$ cat src/rtl/alu_pkg.sv
// Shared types for the ALU arbiter: opcode encoding, FSM state, opcode sanitizer.
// The build macro ALU_ARB_RR_EN is consumed in alu_arbiter.sv.
package alu_pkg;

  typedef logic [3:0] op_t;

  localparam op_t OP_ADD = 4'd0;
  localparam op_t OP_SUB = 4'd1;
  localparam op_t OP_MUL = 4'd2;
  localparam op_t OP_AND = 4'd3;
  localparam op_t OP_OR  = 4'd4;

  typedef enum logic [1:0] {
    ST_IDLE = 2'd0,
    ST_EXEC = 2'd1,
    ST_RESP = 2'd2
  } state_e;

  // Undefined opcodes are issued to the ALU as ADD.
  function automatic op_t op_sanitize(input op_t op);
    return (op > OP_OR) ? OP_ADD : op;
  endfunction

endpackage

$ cat src/rtl/alu_arbiter_if.sv
// Bundle of requester, response and ALU-side signals for alu_arbiter.
// slave = the arbiter's view; master = the environment (requesters + ALU).
interface alu_arbiter_if;
  import alu_pkg::*;

  logic        req0_valid, req1_valid;
  logic        req0_ready, req1_ready;
  op_t         req0_op, req1_op;
  logic [31:0] req0_a, req0_b, req1_a, req1_b;

  logic        alu_valid;
  op_t         alu_op;
  logic [31:0] alu_a, alu_b;
  logic [31:0] alu_result;

  logic        rsp0_valid, rsp1_valid;
  logic        rsp0_ready, rsp1_ready;
  logic [31:0] rsp_data;

  modport slave (
    input  req0_valid, req1_valid, req0_op, req1_op,
           req0_a, req0_b, req1_a, req1_b,
           alu_result, rsp0_ready, rsp1_ready,
    output req0_ready, req1_ready, alu_valid, alu_op, alu_a, alu_b,
           rsp0_valid, rsp1_valid, rsp_data
  );

  modport master (
    output req0_valid, req1_valid, req0_op, req1_op,
           req0_a, req0_b, req1_a, req1_b,
           alu_result, rsp0_ready, rsp1_ready,
    input  req0_ready, req1_ready, alu_valid, alu_op, alu_a, alu_b,
           rsp0_valid, rsp1_valid, rsp_data
  );

endinterface

$ cat src/rtl/alu_arb_pick.sv
// Combinational two-way grant. prio_i selects which requester wins a tie;
// a lone valid requester always wins.
module alu_arb_pick (
  input  logic [1:0] valid_i,
  input  logic       prio_i,
  output logic [1:0] gnt_o
);

  always_comb begin
    gnt_o    = 2'b00;
    gnt_o[0] = valid_i[0] & (~valid_i[1] | ~prio_i);
    gnt_o[1] = valid_i[1] & (~valid_i[0] |  prio_i);
  end

endmodule

$ cat src/rtl/alu_arbiter.sv
// Two-requester front end for a shared multi-cycle ALU: IDLE -> EXEC -> RESP,
// one op in flight. Define ALU_ARB_RR_EN for round-robin, else req0 has fixed priority.
module alu_arbiter
  import alu_pkg::*;
#(
  parameter int unsigned MUL_LAT = 3
) (
  input  logic        clk,
  input  logic        rst_n,
  alu_arbiter_if.slave bus
);

  localparam logic [3:0] MUL_CNT = 4'(MUL_LAT - 1);

  state_e      state_q, state_d;
  logic [3:0]  cnt_q, cnt_d;
  logic        gnt_q, gnt_d;
  logic        alu_valid_q, alu_valid_d;
  op_t         alu_op_q, alu_op_d;
  logic [31:0] alu_a_q, alu_a_d;
  logic [31:0] alu_b_q, alu_b_d;
  logic [1:0]  rsp_valid_q, rsp_valid_d;
  logic [31:0] rsp_data_q, rsp_data_d;

  logic [1:0]  req_valid, pick_gnt, req_ready, rsp_ready;
  logic        prio, accept, acc_id;
  op_t         acc_op;

`ifdef ALU_ARB_RR_EN
  // Pointer holds the requester that wins the next tie; it moves off each winner.
  logic ptr_q, ptr_d;
  assign prio = ptr_q;
`else
  assign prio = 1'b0;
`endif

  assign req_valid = {bus.req1_valid, bus.req0_valid};
  assign rsp_ready = {bus.rsp1_ready, bus.rsp0_ready};

  alu_arb_pick u_pick (
    .valid_i (req_valid),
    .prio_i  (prio),
    .gnt_o   (pick_gnt)
  );

  assign req_ready = (rst_n && state_q == ST_IDLE) ? pick_gnt : 2'b00;
  assign accept    = |req_ready;
  assign acc_id    = req_ready[1];
  assign acc_op    = op_sanitize(acc_id ? bus.req1_op : bus.req0_op);

  always_comb begin
    state_d     = state_q;
    cnt_d       = cnt_q;
    gnt_d       = gnt_q;
    alu_valid_d = alu_valid_q;
    alu_op_d    = alu_op_q;
    alu_a_d     = alu_a_q;
    alu_b_d     = alu_b_q;
    rsp_valid_d = rsp_valid_q;
    rsp_data_d  = rsp_data_q;
`ifdef ALU_ARB_RR_EN
    ptr_d       = ptr_q;
`endif
    case (state_q)
      ST_IDLE: begin
        if (accept) begin
          state_d     = ST_EXEC;
          gnt_d       = acc_id;
          alu_valid_d = 1'b1;
          alu_op_d    = acc_op;
          alu_a_d     = acc_id ? bus.req1_a : bus.req0_a;
          alu_b_d     = acc_id ? bus.req1_b : bus.req0_b;
          cnt_d       = (acc_op == OP_MUL) ? MUL_CNT : 4'd0;
`ifdef ALU_ARB_RR_EN
          ptr_d       = ~acc_id;
`endif
        end
      end
      ST_EXEC: begin
        if (cnt_q == 4'd0) begin
          state_d     = ST_RESP;
          alu_valid_d = 1'b0;
          rsp_data_d  = bus.alu_result;
          rsp_valid_d = gnt_q ? 2'b10 : 2'b01;
        end else begin
          cnt_d = cnt_q - 4'd1;
        end
      end
      ST_RESP: begin
        if (|(rsp_valid_q & rsp_ready)) begin
          state_d     = ST_IDLE;
          rsp_valid_d = 2'b00;
        end
      end
      default: state_d = ST_IDLE;
    endcase
  end

  always_ff @(posedge clk) begin
    if (!rst_n) begin
      state_q     <= ST_IDLE;
      cnt_q       <= 4'd0;
      gnt_q       <= 1'b0;
      alu_valid_q <= 1'b0;
      alu_op_q    <= OP_ADD;
      alu_a_q     <= 32'd0;
      alu_b_q     <= 32'd0;
      rsp_valid_q <= 2'b00;
      rsp_data_q  <= 32'd0;
`ifdef ALU_ARB_RR_EN
      ptr_q       <= 1'b0;
`endif
    end else begin
      state_q     <= state_d;
      cnt_q       <= cnt_d;
      gnt_q       <= gnt_d;
      alu_valid_q <= alu_valid_d;
      alu_op_q    <= alu_op_d;
      alu_a_q     <= alu_a_d;
      alu_b_q     <= alu_b_d;
      rsp_valid_q <= rsp_valid_d;
      rsp_data_q  <= rsp_data_d;
`ifdef ALU_ARB_RR_EN
      ptr_q       <= ptr_d;
`endif
    end
  end

  assign bus.req0_ready = req_ready[0];
  assign bus.req1_ready = req_ready[1];
  assign bus.alu_valid  = alu_valid_q;
  assign bus.alu_op     = alu_op_q;
  assign bus.alu_a      = alu_a_q;
  assign bus.alu_b      = alu_b_q;
  assign bus.rsp0_valid = rsp_valid_q[0];
  assign bus.rsp1_valid = rsp_valid_q[1];
  assign bus.rsp_data   = rsp_data_q;

endmodule

$ cat src/flat_wrapper.sv
// flat-port wrapper written by rule: the top's interface ports become plain ports
module alu_arbiter_flat import alu_pkg::*;
#(
  parameter int unsigned MUL_LAT = 3
)
  (clk, rst_n, bus_req0_valid, bus_req1_valid, bus_req0_op, bus_req1_op, bus_req0_a, bus_req0_b, bus_req1_a, bus_req1_b, bus_alu_result, bus_rsp0_ready, bus_rsp1_ready, bus_req0_ready, bus_req1_ready, bus_alu_valid, bus_alu_op, bus_alu_a, bus_alu_b, bus_rsp0_valid, bus_rsp1_valid, bus_rsp_data);
  alu_arbiter_if bus_i ();
  input  logic clk;
  input  logic rst_n;
  input wire logic [$bits(bus_i.req0_valid)-1:0] bus_req0_valid;
  input wire logic [$bits(bus_i.req1_valid)-1:0] bus_req1_valid;
  input wire logic [$bits(bus_i.req0_op)-1:0] bus_req0_op;
  input wire logic [$bits(bus_i.req1_op)-1:0] bus_req1_op;
  input wire logic [$bits(bus_i.req0_a)-1:0] bus_req0_a;
  input wire logic [$bits(bus_i.req0_b)-1:0] bus_req0_b;
  input wire logic [$bits(bus_i.req1_a)-1:0] bus_req1_a;
  input wire logic [$bits(bus_i.req1_b)-1:0] bus_req1_b;
  input wire logic [$bits(bus_i.alu_result)-1:0] bus_alu_result;
  input wire logic [$bits(bus_i.rsp0_ready)-1:0] bus_rsp0_ready;
  input wire logic [$bits(bus_i.rsp1_ready)-1:0] bus_rsp1_ready;
  output wire logic [$bits(bus_i.req0_ready)-1:0] bus_req0_ready;
  output wire logic [$bits(bus_i.req1_ready)-1:0] bus_req1_ready;
  output wire logic [$bits(bus_i.alu_valid)-1:0] bus_alu_valid;
  output wire logic [$bits(bus_i.alu_op)-1:0] bus_alu_op;
  output wire logic [$bits(bus_i.alu_a)-1:0] bus_alu_a;
  output wire logic [$bits(bus_i.alu_b)-1:0] bus_alu_b;
  output wire logic [$bits(bus_i.rsp0_valid)-1:0] bus_rsp0_valid;
  output wire logic [$bits(bus_i.rsp1_valid)-1:0] bus_rsp1_valid;
  output wire logic [$bits(bus_i.rsp_data)-1:0] bus_rsp_data;
  assign bus_i.req0_valid = bus_req0_valid;
  assign bus_i.req1_valid = bus_req1_valid;
  assign bus_i.req0_op = bus_req0_op;
  assign bus_i.req1_op = bus_req1_op;
  assign bus_i.req0_a = bus_req0_a;
  assign bus_i.req0_b = bus_req0_b;
  assign bus_i.req1_a = bus_req1_a;
  assign bus_i.req1_b = bus_req1_b;
  assign bus_i.alu_result = bus_alu_result;
  assign bus_i.rsp0_ready = bus_rsp0_ready;
  assign bus_i.rsp1_ready = bus_rsp1_ready;
  assign bus_req0_ready = bus_i.req0_ready;
  assign bus_req1_ready = bus_i.req1_ready;
  assign bus_alu_valid = bus_i.alu_valid;
  assign bus_alu_op = bus_i.alu_op;
  assign bus_alu_a = bus_i.alu_a;
  assign bus_alu_b = bus_i.alu_b;
  assign bus_rsp0_valid = bus_i.rsp0_valid;
  assign bus_rsp1_valid = bus_i.rsp1_valid;
  assign bus_rsp_data = bus_i.rsp_data;
  alu_arbiter #(.MUL_LAT(MUL_LAT)) u_core (.clk(clk), .rst_n(rst_n), .bus(bus_i));
endmodule
$ cat config.mk
export PLATFORM = asap7
export DESIGN_NAME = alu_arbiter_flat
export DESIGN_NICKNAME = d
export VERILOG_FILES = /design/src/rtl/alu_pkg.sv /design/src/rtl/alu_arbiter_if.sv /design/src/rtl/alu_arb_pick.sv /design/src/rtl/alu_arbiter.sv /design/src/flat_wrapper.sv
export SDC_FILE = /design/constraint.sdc
export NUM_CORES = 1
export LEC_CHECK = 0
export BUFFER_PORTS_ARGS = -buffer_cell BUFx2_ASAP7_75t_R
export CORE_UTILIZATION = 40
export CORNER = TC
export DETAILED_ROUTE_END_ITERATION = 7
export MAX_ROUTING_LAYER = M5
export PLACE_DENSITY_LB_ADDON = 0.2
export SLEW_MARGIN = 20
export SYNTH_ARGS = -nofsm -noshare
export SYNTH_HDL_FRONTEND = slang
export SYNTH_HIERARCHICAL = 1
export SYNTH_MINIMUM_KEEP_SIZE = 0
export SYNTH_SLANG_ARGS = --single-unit
$ cat constraint.sdc
# times in ps, capacitances in fF
create_clock -name clk -period 460 [get_ports clk]
set_input_delay 0 -clock clk [delete_from_list [all_inputs] [get_ports clk]]
set_output_delay 0 -clock clk [all_outputs]
set_load 1 [all_outputs]
==> results.yml, run 1 <==
status:
  status: "completed"
critical_path:
  timing.critical_path.mode_cell: "OA211x2"
  r2r_start: "u_core/state_q[0]$_SDFFE_PN0P_"
  path_cells: "AND4x2 -> BUFx10 -> NAND2x1 -> OA211x2 -> INVx1 -> OA211x2 -> BUFx2"
  r2r_end: "u_core/bus.alu_a[10]$_SDFFE_PN0P_"
  worstSetupStartpointType: "flip-flop"
  cp_slowest_cell: "DFFHQNx1"
  r2r_cells: 7
  max_stage_delay_ps: 75
  critPathTopFamily: "buffers and inverters"
  arrival_ps: 388
  worst-path-max-fanout: 130
  reg2reg_slack_ps: 130
  cp-end-kind: "flip-flop"
  crit_required_ps: 518
  critical_path_depth: 7
  crit_buf_inv: 3
  critPathKind: "reg2reg"
yosys:
  synth_area_leaders: "DFFHQNx1, OA211x2, INVx1"
  synth-main-ff-cell: "DFFHQNx1"
  yosysWarnings: 34
  yosysTopAreaCell: "DFFHQNx1"
  synth.most_common_cell: "INVx1"
  yosysSeqAreaShare_pct: 41.5
  synth_top_area_share_pct: 41.5
  synthArstFlopShare_pct: 0
  syn_avg_cell_area_um2: 0.118
  netlist_instances: 650
  synth.distinct_cells: 27
  synth.ff_latch_count: 109
  synthesis.area_um2: 76.6
  synth_common_cells: "INVx1, OA211x2, DFFHQNx1, NAND2x1, BUFx2"
floorplan:
  die_h_um: 15.8
  die_w_um: 15.8
  core_um2: 186
  design.portCount: 279
  die-area_um2: 251
  start_util_pct: 41.2
  rows: 50
sta:
  setup_viol: 0
  finClkSkew_ps: 4.98
  hold_viol: 0
  fmax_mhz: 3030
  setup_ws_ps: 130
  fin_crit_ps: 330
  drv_slew: 0
  rsz0062_at_grt: "false"
  max_slew_margin_pct: 48.5
  worstMarginPinSlew_ps: 165
  fin_setup_tns_ps: 0
  fin_crit_sh_pct: 71.7
pwr:
  leakagePower_uw: 0.115
  peakVddDrop_mv: 2.20
  powerDensity_nw_per_um2: 6090
  p_total_uw: 746
detailed_routing:
  drt-initial-drc-count: 214
  wl_per_cell_um: 1.64
  firstDrtPassIters: 4
  drt_wl_total_mm: 2.17
  vias: 7599
  antenna_left: 0
  drc_errors: 0
  via_per_inst: 5.75
placement:
  dpl.hpwl_mm: 1.40
  placed_cell_area_um2: 96.8
  gp_congestion: 0.597
  dp_cells: 989
  place_ws_ps: 155
  port_buffers: 277
grt:
  grt.total_usage_pct: 12.7
  grt_pass1_vias: 7077
  grt_max_degree: 131
  grt_pass1_wl_mm: 3.19
  overflow: 0
final_layout:
  final_cells: 1322
  area_delta_synth_final_pct: 60.1
  drive_gt1_share_pct: 67.9
  final_area_um2: 123
  final_net_count: 1391
  diodes: 0
job:
  maxCapViolCount: 0
hold_path:
  hold-path-endpoint: "u_core/cnt_q[1]$_SDFFE_PN0P_"
  hold_path_class: "in2reg"
  min_from: "bus_req1_op[3]"
  min_path_cells: 6
clocking:
  clock_latency_ps: 69
  cts-buffers-inserted: 9
  htree_levels: 3
  clk_path_buf_depth: 2
  cts.sinks: 109
  root_buffer: "BUFx4"
  cts_tree: "built"
  post_cts.repair.setup_buffers: 0
  path_clk_slew_ps: 33
[worst max path at each step]
stage | slack, ps | to | startpoint
2_1_floorplan | 194 | u_core/bus.alu_a[18]$_SDFFE_PN0P_ | u_core/state_q[1]$_SDFFE_PN0P_
3_3_place_gp | 160 | u_core/bus.alu_b[31]$_SDFFE_PN0P_ | rst_n
3_5_place_dp | 155 | u_core/bus.alu_b[4]$_SDFFE_PN0P_ | rst_n
4_1_cts | 139 | u_core/bus.alu_a[14]$_SDFFE_PN0P_ | u_core/state_q[0]$_SDFFE_PN0P_
5_1_grt | 112 | u_core/bus.alu_a[14]$_SDFFE_PN0P_ | u_core/state_q[0]$_SDFFE_PN0P_
6_report | 130 | u_core/bus.alu_a[10]$_SDFFE_PN0P_ | u_core/state_q[0]$_SDFFE_PN0P_
[area by class of cell]
type | instances | area [um^2]
fill | 938 | 63.3
timing repair buffer | 601 | 44.1
multi-input combinational | 315 | 33.1
clock buffer | 11 | 1.56
tie | 3 | 0.131
clock inverter | 5 | 1.17
sequential | 109 | 31.8
tap | 100 | 2.92
inverter | 178 | 7.83
[cells in the final DEF (no fill, tap or decap)]
master / n
OAI21x1: 1
AOI21x1: 4
BUFx24: 1
NOR2x1: 2
AND3x1: 4
INVx1: 176
OA21x2: 6
AND4x2: 1
AO21x1: 6
CKINVDCx6p67: 1
INVx5: 1
INVx2: 1
INVx3: 2
AND3x4: 1
OAI22x1: 3
OA211x2: 160
NAND2x2: 1
AND2x2: 9
CKINVDCx5p33: 2
BUFx4: 9
BUFx10: 2
NAND2x1: 68
DFFHQNx1: 109
OR2x2: 33
BUFx3: 4
AO22x1: 1
BUFx6f: 2
OR4x1: 2
TIELOx1: 3
OR3x1: 6
BUFx2: 594
AND4x1: 2
AO32x1: 5
[registers in the layout, indices dropped and copies added (netlist names)]
signal                flops
u_core/cnt_q              4
u_core/bus.alu_a         32
u_core/rsp_valid_q        2
u_core/state_q            2
u_core/gnt_q              1
u_core/bus.alu_op         3
u_core/bus.alu_b         32
u_core/bus.rsp_data      32
u_core/bus.alu_valid      1
[timing repair]
item	in CTS	in global routing
hold buffers	204	113
hold endpoints to repair	104	36
gates resized for setup	0	0
[layer usage]
metal / vias up / GRT usage (%) / routed length [um]
M7: - / - / 0
M6: 0 / - / 0
M5: 0 / 4.64 / 152
M4: 161 / 5.20 / 256
M3: 477 / 18.1 / 979
M2: 3722 / 20.3 / 778
M1: 3239 / - / -
[report_power, final]
part,internal [uW],leakage (uW),switching [uW]
combinational,150,0.0882,91.5
clock,73.9,0.00276,104
sequential,315,0.0244,11.7
total,539,0.115,208
[stage by stage]
stage / utilization [%] / hold slack [ps]
final: 66.0 / 5.48
after floorplan: - / 19.4
after global routing: 66.0 / 0.747
after global placement: 52.1 / 35.7
after CTS: 61.5 / -43.9
after detailed placement: 52.1 / 35.9
[cell families after synthesis]
group                  Yosys count  synth area share, %
AO/OA/AOI/OAI                  186                 28.1
other                            1               0.0571
buffers and inverters          225                 15.2
AND/OR/NAND/NOR                129                 15.1
flip-flops                     109                 41.5
[tightest hold or removal path: stages]
cell and delay, ps:
BUFx2 13, AND2x2 18, OR3x1 18, BUFx2 19, OAI22x1 7, BUFx2 17
Note: power is estimated with default switching activity, not from simulation.
==> inputs of run 2 (changes only) <==
--- a/config.mk
+++ b/config.mk
@@ -5,6 +5,7 @@
 export SDC_FILE = /design/constraint.sdc
 export NUM_CORES = 1
 export LEC_CHECK = 0
+export ABC_AREA = 1
 export BUFFER_PORTS_ARGS = -buffer_cell BUFx2_ASAP7_75t_R
 export CORE_UTILIZATION = 40
 export CORNER = TC
==> constraint.sdc (replaced) <==
# times in ps, capacitances in fF
create_clock -name clk -period 340 [get_ports clk]
set_input_delay 0 -clock clk [delete_from_list [all_inputs] [get_ports clk]]
set_output_delay 0 -clock clk [all_outputs]
set_load 1 [all_outputs]
==> run 2 against run 1 <==
Net effect:
- final cell count is 3.3% higher
- combinational power is 69% higher
- hold slack worse by 3.3 ps
- core utilization is 0.17 points lower
- highest routed layer unchanged
- worst setup slack worse by 120 ps
- flip-flop and latch count stayed put
==> results.yml, run 2 <==
floorplan:
  die_w_um: 16.0
  rows: 51
  core_um2: 192
  start_util_pct: 40.8
  die-area_um2: 256
  design.portCount: 279
  die_h_um: 16.0
critical_path:
  arrival_ps: 395
  worst-path-max-fanout: 39
  cp_slowest_cell: "DFFHQNx2"
  cp-end-kind: "flip-flop"
  r2r_cells: 9
  path_cells: "NAND3x2 -> BUFx3 -> NOR2x2 -> BUFx6f -> AO21x1 -> OA21x2 -> BUFx2 -> AO21x1 -> AND2x2"
  r2r_start: "u_core/state_q[0]$_SDFFE_PN0P_"
  crit_buf_inv: 3
  timing.critical_path.mode_cell: "AO21x1"
  critPathTopFamily: "flip-flops"
  critPathKind: "reg2reg"
  worstSetupStartpointType: "flip-flop"
  max_stage_delay_ps: 81
  crit_required_ps: 409
  reg2reg_slack_ps: 14
  r2r_end: "u_core/bus.alu_b[7]$_SDFFE_PN0P_"
sta:
  worstMarginPinSlew_ps: 155
  setup_viol: 0
  rsz0062_at_grt: "false"
  fin_crit_sh_pct: 95.8
  drv_slew: 0
  fin_setup_tns_ps: 0
  fin_crit_ps: 326
  fmax_mhz: 3070
  max_slew_margin_pct: 51.7
  holdWs_ps: 2.23
  hold_viol: 0
  finClkSkew_ps: 4.56
final_layout:
  final_net_count: 1433
  final_cells: 1366
  area_delta_synth_final_pct: 61.3
  final_cell_mix: "BUFx2, AO21x1, OA21x2"
  drive_gt1_share_pct: 67.6
  fill_cells: 974
  diodes: 0
  layout_commonest_cell: "BUFx2"
detailed_routing:
  vias: 8018
  drt_wl_total_mm: 2.46
  drc_errors: 0
  antenna_left: 0
  wl_per_cell_um: 1.80
  drt-initial-drc-count: 123
  firstDrtPassIters: 3
  via_per_inst: 5.87
yosys:
  yosysSeqAreaShare_pct: 40.6
  syn_avg_cell_area_um2: 0.118
  synth.ff_latch_count: 109
  yosysWarnings: 34
  synth_area_leaders: "DFFHQNx1, OA21x2, AO21x1"
  synth.distinct_cells: 26
  yosysTopAreaCell: "DFFHQNx1"
  synth.most_common_cell: "AO21x1"
  synth_common_cells: "AO21x1, OA21x2, INVx1, DFFHQNx1, AND2x2"
  synthesis.area_um2: 78.3
  synth-main-ff-cell: "DFFHQNx1"
  netlist_instances: 666
  synthArstFlopShare_pct: 0
  synth_top_area_share_pct: 40.6
placement:
  dpl.hpwl_mm: 1.47
  dp_cells: 1013
  gp_congestion: 0.607
  port_buffers: 277
pwr:
  powerDensity_nw_per_um2: 8690
  p_sw_uw: 324
  seqPwrFrac_pct: 41.1
  p_clk_share_pct: 21.7
  power.share.switching_pct: 29.5
  p_comb_share_pct: 37.2
  p_total_uw: 1100
  leakagePower_uw: 0.123
  peakVddDrop_mv: 2.90
  intPower_uw: 773
grt:
  grt_pass1_wl_mm: 3.52
  overflow: 0
  grt.total_usage_pct: 13.6
  grt_max_degree: 66
  busiest_layer: "M2"
  use_m3_pct: 19.6
  use_m2_pct: 22.9
  grt_pass1_vias: 7229
  use_m4_pct: 4.26
clocking:
  clk_path_buf_depth: 2
  cts.sinks: 109
  path_clk_slew_ps: 33
  root_buffer: "BUFx4"
  cts_tree: "built"
  cts-buffers-inserted: 9
  htree_levels: 3
  clock_latency_ps: 68
job:
  maxCapViolCount: 0
hold_path:
  min_from: "bus_rsp1_ready"
  min_path_cells: 5
  hold_path_class: "in2reg"
  hold-path-endpoint: "u_core/state_q[1]$_SDFFE_PN0P_"
status:
  status: "completed"
[run 2: changes by cell type after synthesis, moves of 6 or more]
cell	before	now
OA211x2	160	3
OR2x2	33	0
AO21x1	6	135
AND2x2	9	65
NAND2x1	68	8
INVx1	176	122
NOR2x1	2	10
AOI21x1	4	11
OA21x2	6	132
OR3x1	6	0
[run 2: logic make-up (layout without fill, tap and decap cells)]
family,after synthesis,count (layout),share of synthesized area (%)
AOI/OAI and AO/OA,286,286,35.3
buffers and inverters,173,769,12.0
DFF,109,109,40.6
and+or+nand+nor,97,97,12.0
other,1,3,0.0559
[run 2: repair_timing]
item	in CTS	in global routing
gates resized for setup	0	1
setup buffers	0	1
hold buffers	208	128
setup endpoints to repair	0	17
endpoints found under the hold margin	104	66
[run 2: cell type report]
type / count / area [um^2] / share of cell area (%)
flip-flops and latches: 109 / 31.8 / 25.2
inverters: 127 / 5.63 / 4.46
clock inverters: 5 / 1.01 / 0.797
tie cells: 3 / 0.131 / 0.104
multi-input cells: 383 / 37.0 / 29.3
clock buffers: 11 / 1.47 / 1.17
repair buffers: 626 / 46.2 / 36.6
well taps: 102 / 2.97 / 2.36
[run 2: worst max path at each step]
| stage | from | endpoint | slack (ps) | cells past startpoint |
|---|---|---|---|---|
| after floorplan | u_core/state_q[0]$_SDFFE_PN0P_ | u_core/bus.alu_b[5]$_SDFFE_PN0P_ | 63 | 6 |
| after global placement | u_core/state_q[0]$_SDFFE_PN0P_ | u_core/bus.alu_a[22]$_SDFFE_PN0P_ | 46 | 7 |
| after detailed placement | u_core/state_q[0]$_SDFFE_PN0P_ | u_core/bus.alu_a[22]$_SDFFE_PN0P_ | 42 | 7 |
| after CTS | u_core/state_q[0]$_SDFFE_PN0P_ | u_core/bus.alu_a[8]$_SDFFE_PN0P_ | 23 | 8 |
| after global routing | u_core/state_q[0]$_SDFFE_PN0P_ | u_core/bus.alu_b[5]$_SDFFE_PN0P_ | 8 | 9 |
| final | u_core/state_q[0]$_SDFFE_PN0P_ | u_core/bus.alu_b[7]$_SDFFE_PN0P_ | 14 | 9 |
[run 2: stage by stage]
stage | cell area, um^2 | setup WS [ps] | utilization (%)
2_1_floorplan | 78.4 | 63.0 | -
3_3_place_gp | 99.1 | 45.6 | 51.7
3_5_place_dp | 99.1 | 42.3 | 51.7
4_1_cts | 117 | 22.7 | 60.9
5_1_grt | 126 | 7.91 | 65.8
6_report | 126 | 14.4 | 65.8
[run 2: worst reg2reg max path, delay by kind of cell, from the launching register on]
family	cells	stage delay [ps]
AOI/OAI and AO/OA	3	103
buffers and inverters	3	77
DFF	1	81
and+or+nand+nor	3	67
[run 2: layer usage]
layer  share of wire [%]  routed length, um  vias to the layer above
M7                     0                  0                        -
M6                     0                  0                        0
M5                   7.0                172                        0
M4                   9.3                229                      178
M3                    46               1130                      522
M2                    38                921                     4003
M1                     -                  -                     3315
[run 2: power by group through the flow]
stage | Sequential, uW | Clock, uW | Combinational (uW)
after floorplan | 466 | 0 | 228
after global routing | 452 | 252 | 426
after global placement | 467 | 0 | 318
after CTS | 450 | 240 | 371
final | 451 | 238 | 408
after detailed placement | 467 | 0 | 317
==> inputs of run 3 (changes only) <==
--- a/config.mk
+++ b/config.mk
@@ -10,8 +10,9 @@
 export CORE_UTILIZATION = 40
 export CORNER = TC
 export DETAILED_ROUTE_END_ITERATION = 7
+export GPL_TIMING_DRIVEN = 0
 export MAX_ROUTING_LAYER = M5
-export PLACE_DENSITY_LB_ADDON = 0.2
+export PLACE_DENSITY = 0.7
 export SLEW_MARGIN = 20
 export SYNTH_ARGS = -nofsm -noshare
 export SYNTH_HDL_FRONTEND = slang
==> run 3 against run 2 <==
Net effect:
- flip-flop and latch count did not move
- final cell count up 2.6%
- hold slack got worse by 1.2 ps
- non-clock buffer count up 35
- combinational power is 2% higher
- first-iteration DRC count down 7.3%
- critical path type unchanged
- global-route usage rose by 0.32 points
- clock skew up 0.52 ps
- cell area is 2.2% higher
- die area is the same
- core utilization up 1.5 points
==> results.yml, run 3 (synthesis gave the netlist of run 2 again) <==
status:
  status: "completed"
final_layout:
  multiInputGateArea_um2: 37.0
  fill_cells: 977
  area_delta_synth_final_pct: 64.9
  final_net_count: 1468
  final_cells: 1401
  diodes: 0
  regArea_um2: 31.8
  drive_gt1_share_pct: 68.3
  final_cell_mix: "BUFx2, AO21x1, OA21x2"
  layout_commonest_cell: "BUFx2"
critical_path:
  cp-end-kind: "flip-flop"
  critPathTopFamily: "simple AND/OR/NAND/NOR gates"
  r2r_end: "u_core/bus.alu_a[9]$_SDFFE_PN0P_"
  worstSetupStartpointType: "flip-flop"
  crit_buf_inv: 3
  crit_required_ps: 406
  reg2reg_slack_ps: 16
  worst-path-max-fanout: 10
  arrival_ps: 390
  cp_slowest_cell: "DFFHQNx1"
  r2r_cells: 9
  r2r_start: "u_core/state_q[0]$_SDFFE_PN0P_"
  max_stage_delay_ps: 81
  path_cells: "NAND3x2 -> NOR2x2 -> BUFx3 -> BUFx3 -> AO21x1 -> OA21x2 -> BUFx2 -> AO21x1 -> AND2x2"
  critPathKind: "reg2reg"
clocking:
  cts_resized: 0
  cts.sinks: 109
  hold_buffers: 214
  htree_levels: 3
  clk_path_buf_depth: 2
  post_cts.repair.setup_buffers: 0
  path_clk_slew_ps: 36
  root_buffer: "BUFx4"
  cts-buffers-inserted: 9
  clock_latency_ps: 68
  cts_tree: "built"
grt:
  overflow: 0
  grt.total_usage_pct: 13.9
  grt_max_degree: 21
  use_m2_pct: 23.0
  use_m3_pct: 20.3
  busiest_layer: "M2"
  grt_pass1_vias: 7524
  grt_pass1_wl_mm: 3.61
  use_m4_pct: 4.43
floorplan:
  die_w_um: 16.0
  die_h_um: 16.0
  design.portCount: 279
  core_um2: 192
  rows: 51
  die-area_um2: 256
  start_util_pct: 40.8
sta:
  finClkSkew_ps: 5.09
  fmax_mhz: 3090
  max_slew_margin_pct: 79.7
  drv_slew: 0
  worstMarginPinSlew_ps: 65.0
  setup_viol: 0
  holdWs_ps: 1.07
  fin_crit_ps: 324
  fin_setup_tns_ps: 0
  rsz0062_at_grt: "false"
  hold_viol: 0
  fin_crit_sh_pct: 95.3
detailed_routing:
  drt_wl_total_mm: 2.49
  antenna_left: 0
  m3_length_mm: 1.18
  drc_errors: 0
  wl_m4_um: 244
  via_per_inst: 5.87
  wl_per_cell_um: 1.78
  firstDrtPassIters: 4
  vias: 8218
  m2_length_um: 914
  drt-initial-drc-count: 114
placement:
  dpl.hpwl_mm: 1.58
  dp_cells: 1047
  port_buffers: 277
  gp_congestion: 0.594
hold_path:
  min_from: "bus_req1_op[3]"
  min_path_cells: 6
  hold-path-endpoint: "u_core/bus.alu_op[0]$_SDFFE_PN0P_"
  hold_path_class: "in2reg"
pwr:
  powerDensity_nw_per_um2: 8580
  peakVddDrop_mv: 3.67
  leakagePower_uw: 0.126
job:
  maxCapViolCount: 0
==> run 3: worst max-delay path by stage <==
stage	end	cells past startpoint	start	slack, ps
after floorplan	u_core/bus.alu_b[5]$_SDFFE_PN0P_	6	u_core/state_q[0]$_SDFFE_PN0P_	63
after global placement	u_core/bus.alu_b[12]$_SDFFE_PN0P_	6	u_core/state_q[0]$_SDFFE_PN0P_	28
after detailed placement	u_core/bus.alu_b[10]$_SDFFE_PN0P_	6	u_core/state_q[0]$_SDFFE_PN0P_	26
after CTS	u_core/bus.alu_op[1]$_SDFFE_PN0P_	7	u_core/state_q[0]$_SDFFE_PN0P_	19
after global routing	u_core/bus.alu_a[9]$_SDFFE_PN0P_	9	u_core/state_q[0]$_SDFFE_PN0P_	7
final	u_core/bus.alu_a[9]$_SDFFE_PN0P_	9	u_core/state_q[0]$_SDFFE_PN0P_	16
==> run 3: metrics by stage <==
stage                     cell area (um^2)  utilization [%]  worst slack [ps]  total power [uW]
final                                  129             67.3              16.1              1110
after global routing                   129             67.3              6.63              1140
after CTS                              120             62.5              18.9              1070
after detailed placement               102             52.9              25.7               793
after global placement                 102             52.9              27.6               792
after floorplan                       78.4                -              63.0               695
==> run 3: final cells by class <==
type                            instances  area share (%)
Tie cell                                3           0.102
Clock inverter                          6            1.18
Buffer                                 46            2.94
Multi-Input combinational cell        383            28.7
Inverter                              127            4.36
Timing Repair Buffer                  615            34.7
Sequential cell                       109            24.6
Clock buffer                           10            1.05
Tap cell                              102            2.31
==> run 3: metal layers <==
layer  vias up  part of all wire, %
M2        4076                   37
M4         160                  9.8
M1        3385                    -
M6           0                    0
M5           0                  6.2
M3         597                   47
M7           -                    0
==> run 3: power breakdown <==
part / switching (uW) / internal (uW) / total [uW]
registers: 13.5 / 437 / 451
clock network: 148 / 91.5 / 239
logic: 169 / 248 / 417
total: 330 / 776 / 1110
==> run 3: tightest hold or removal path, stage by stage <==
cell and delay [ps]:
BUFx2 13, INVx1 8, NOR3x1 12, NOR2x1 21
NAND3x1 25, AOI21x1 9
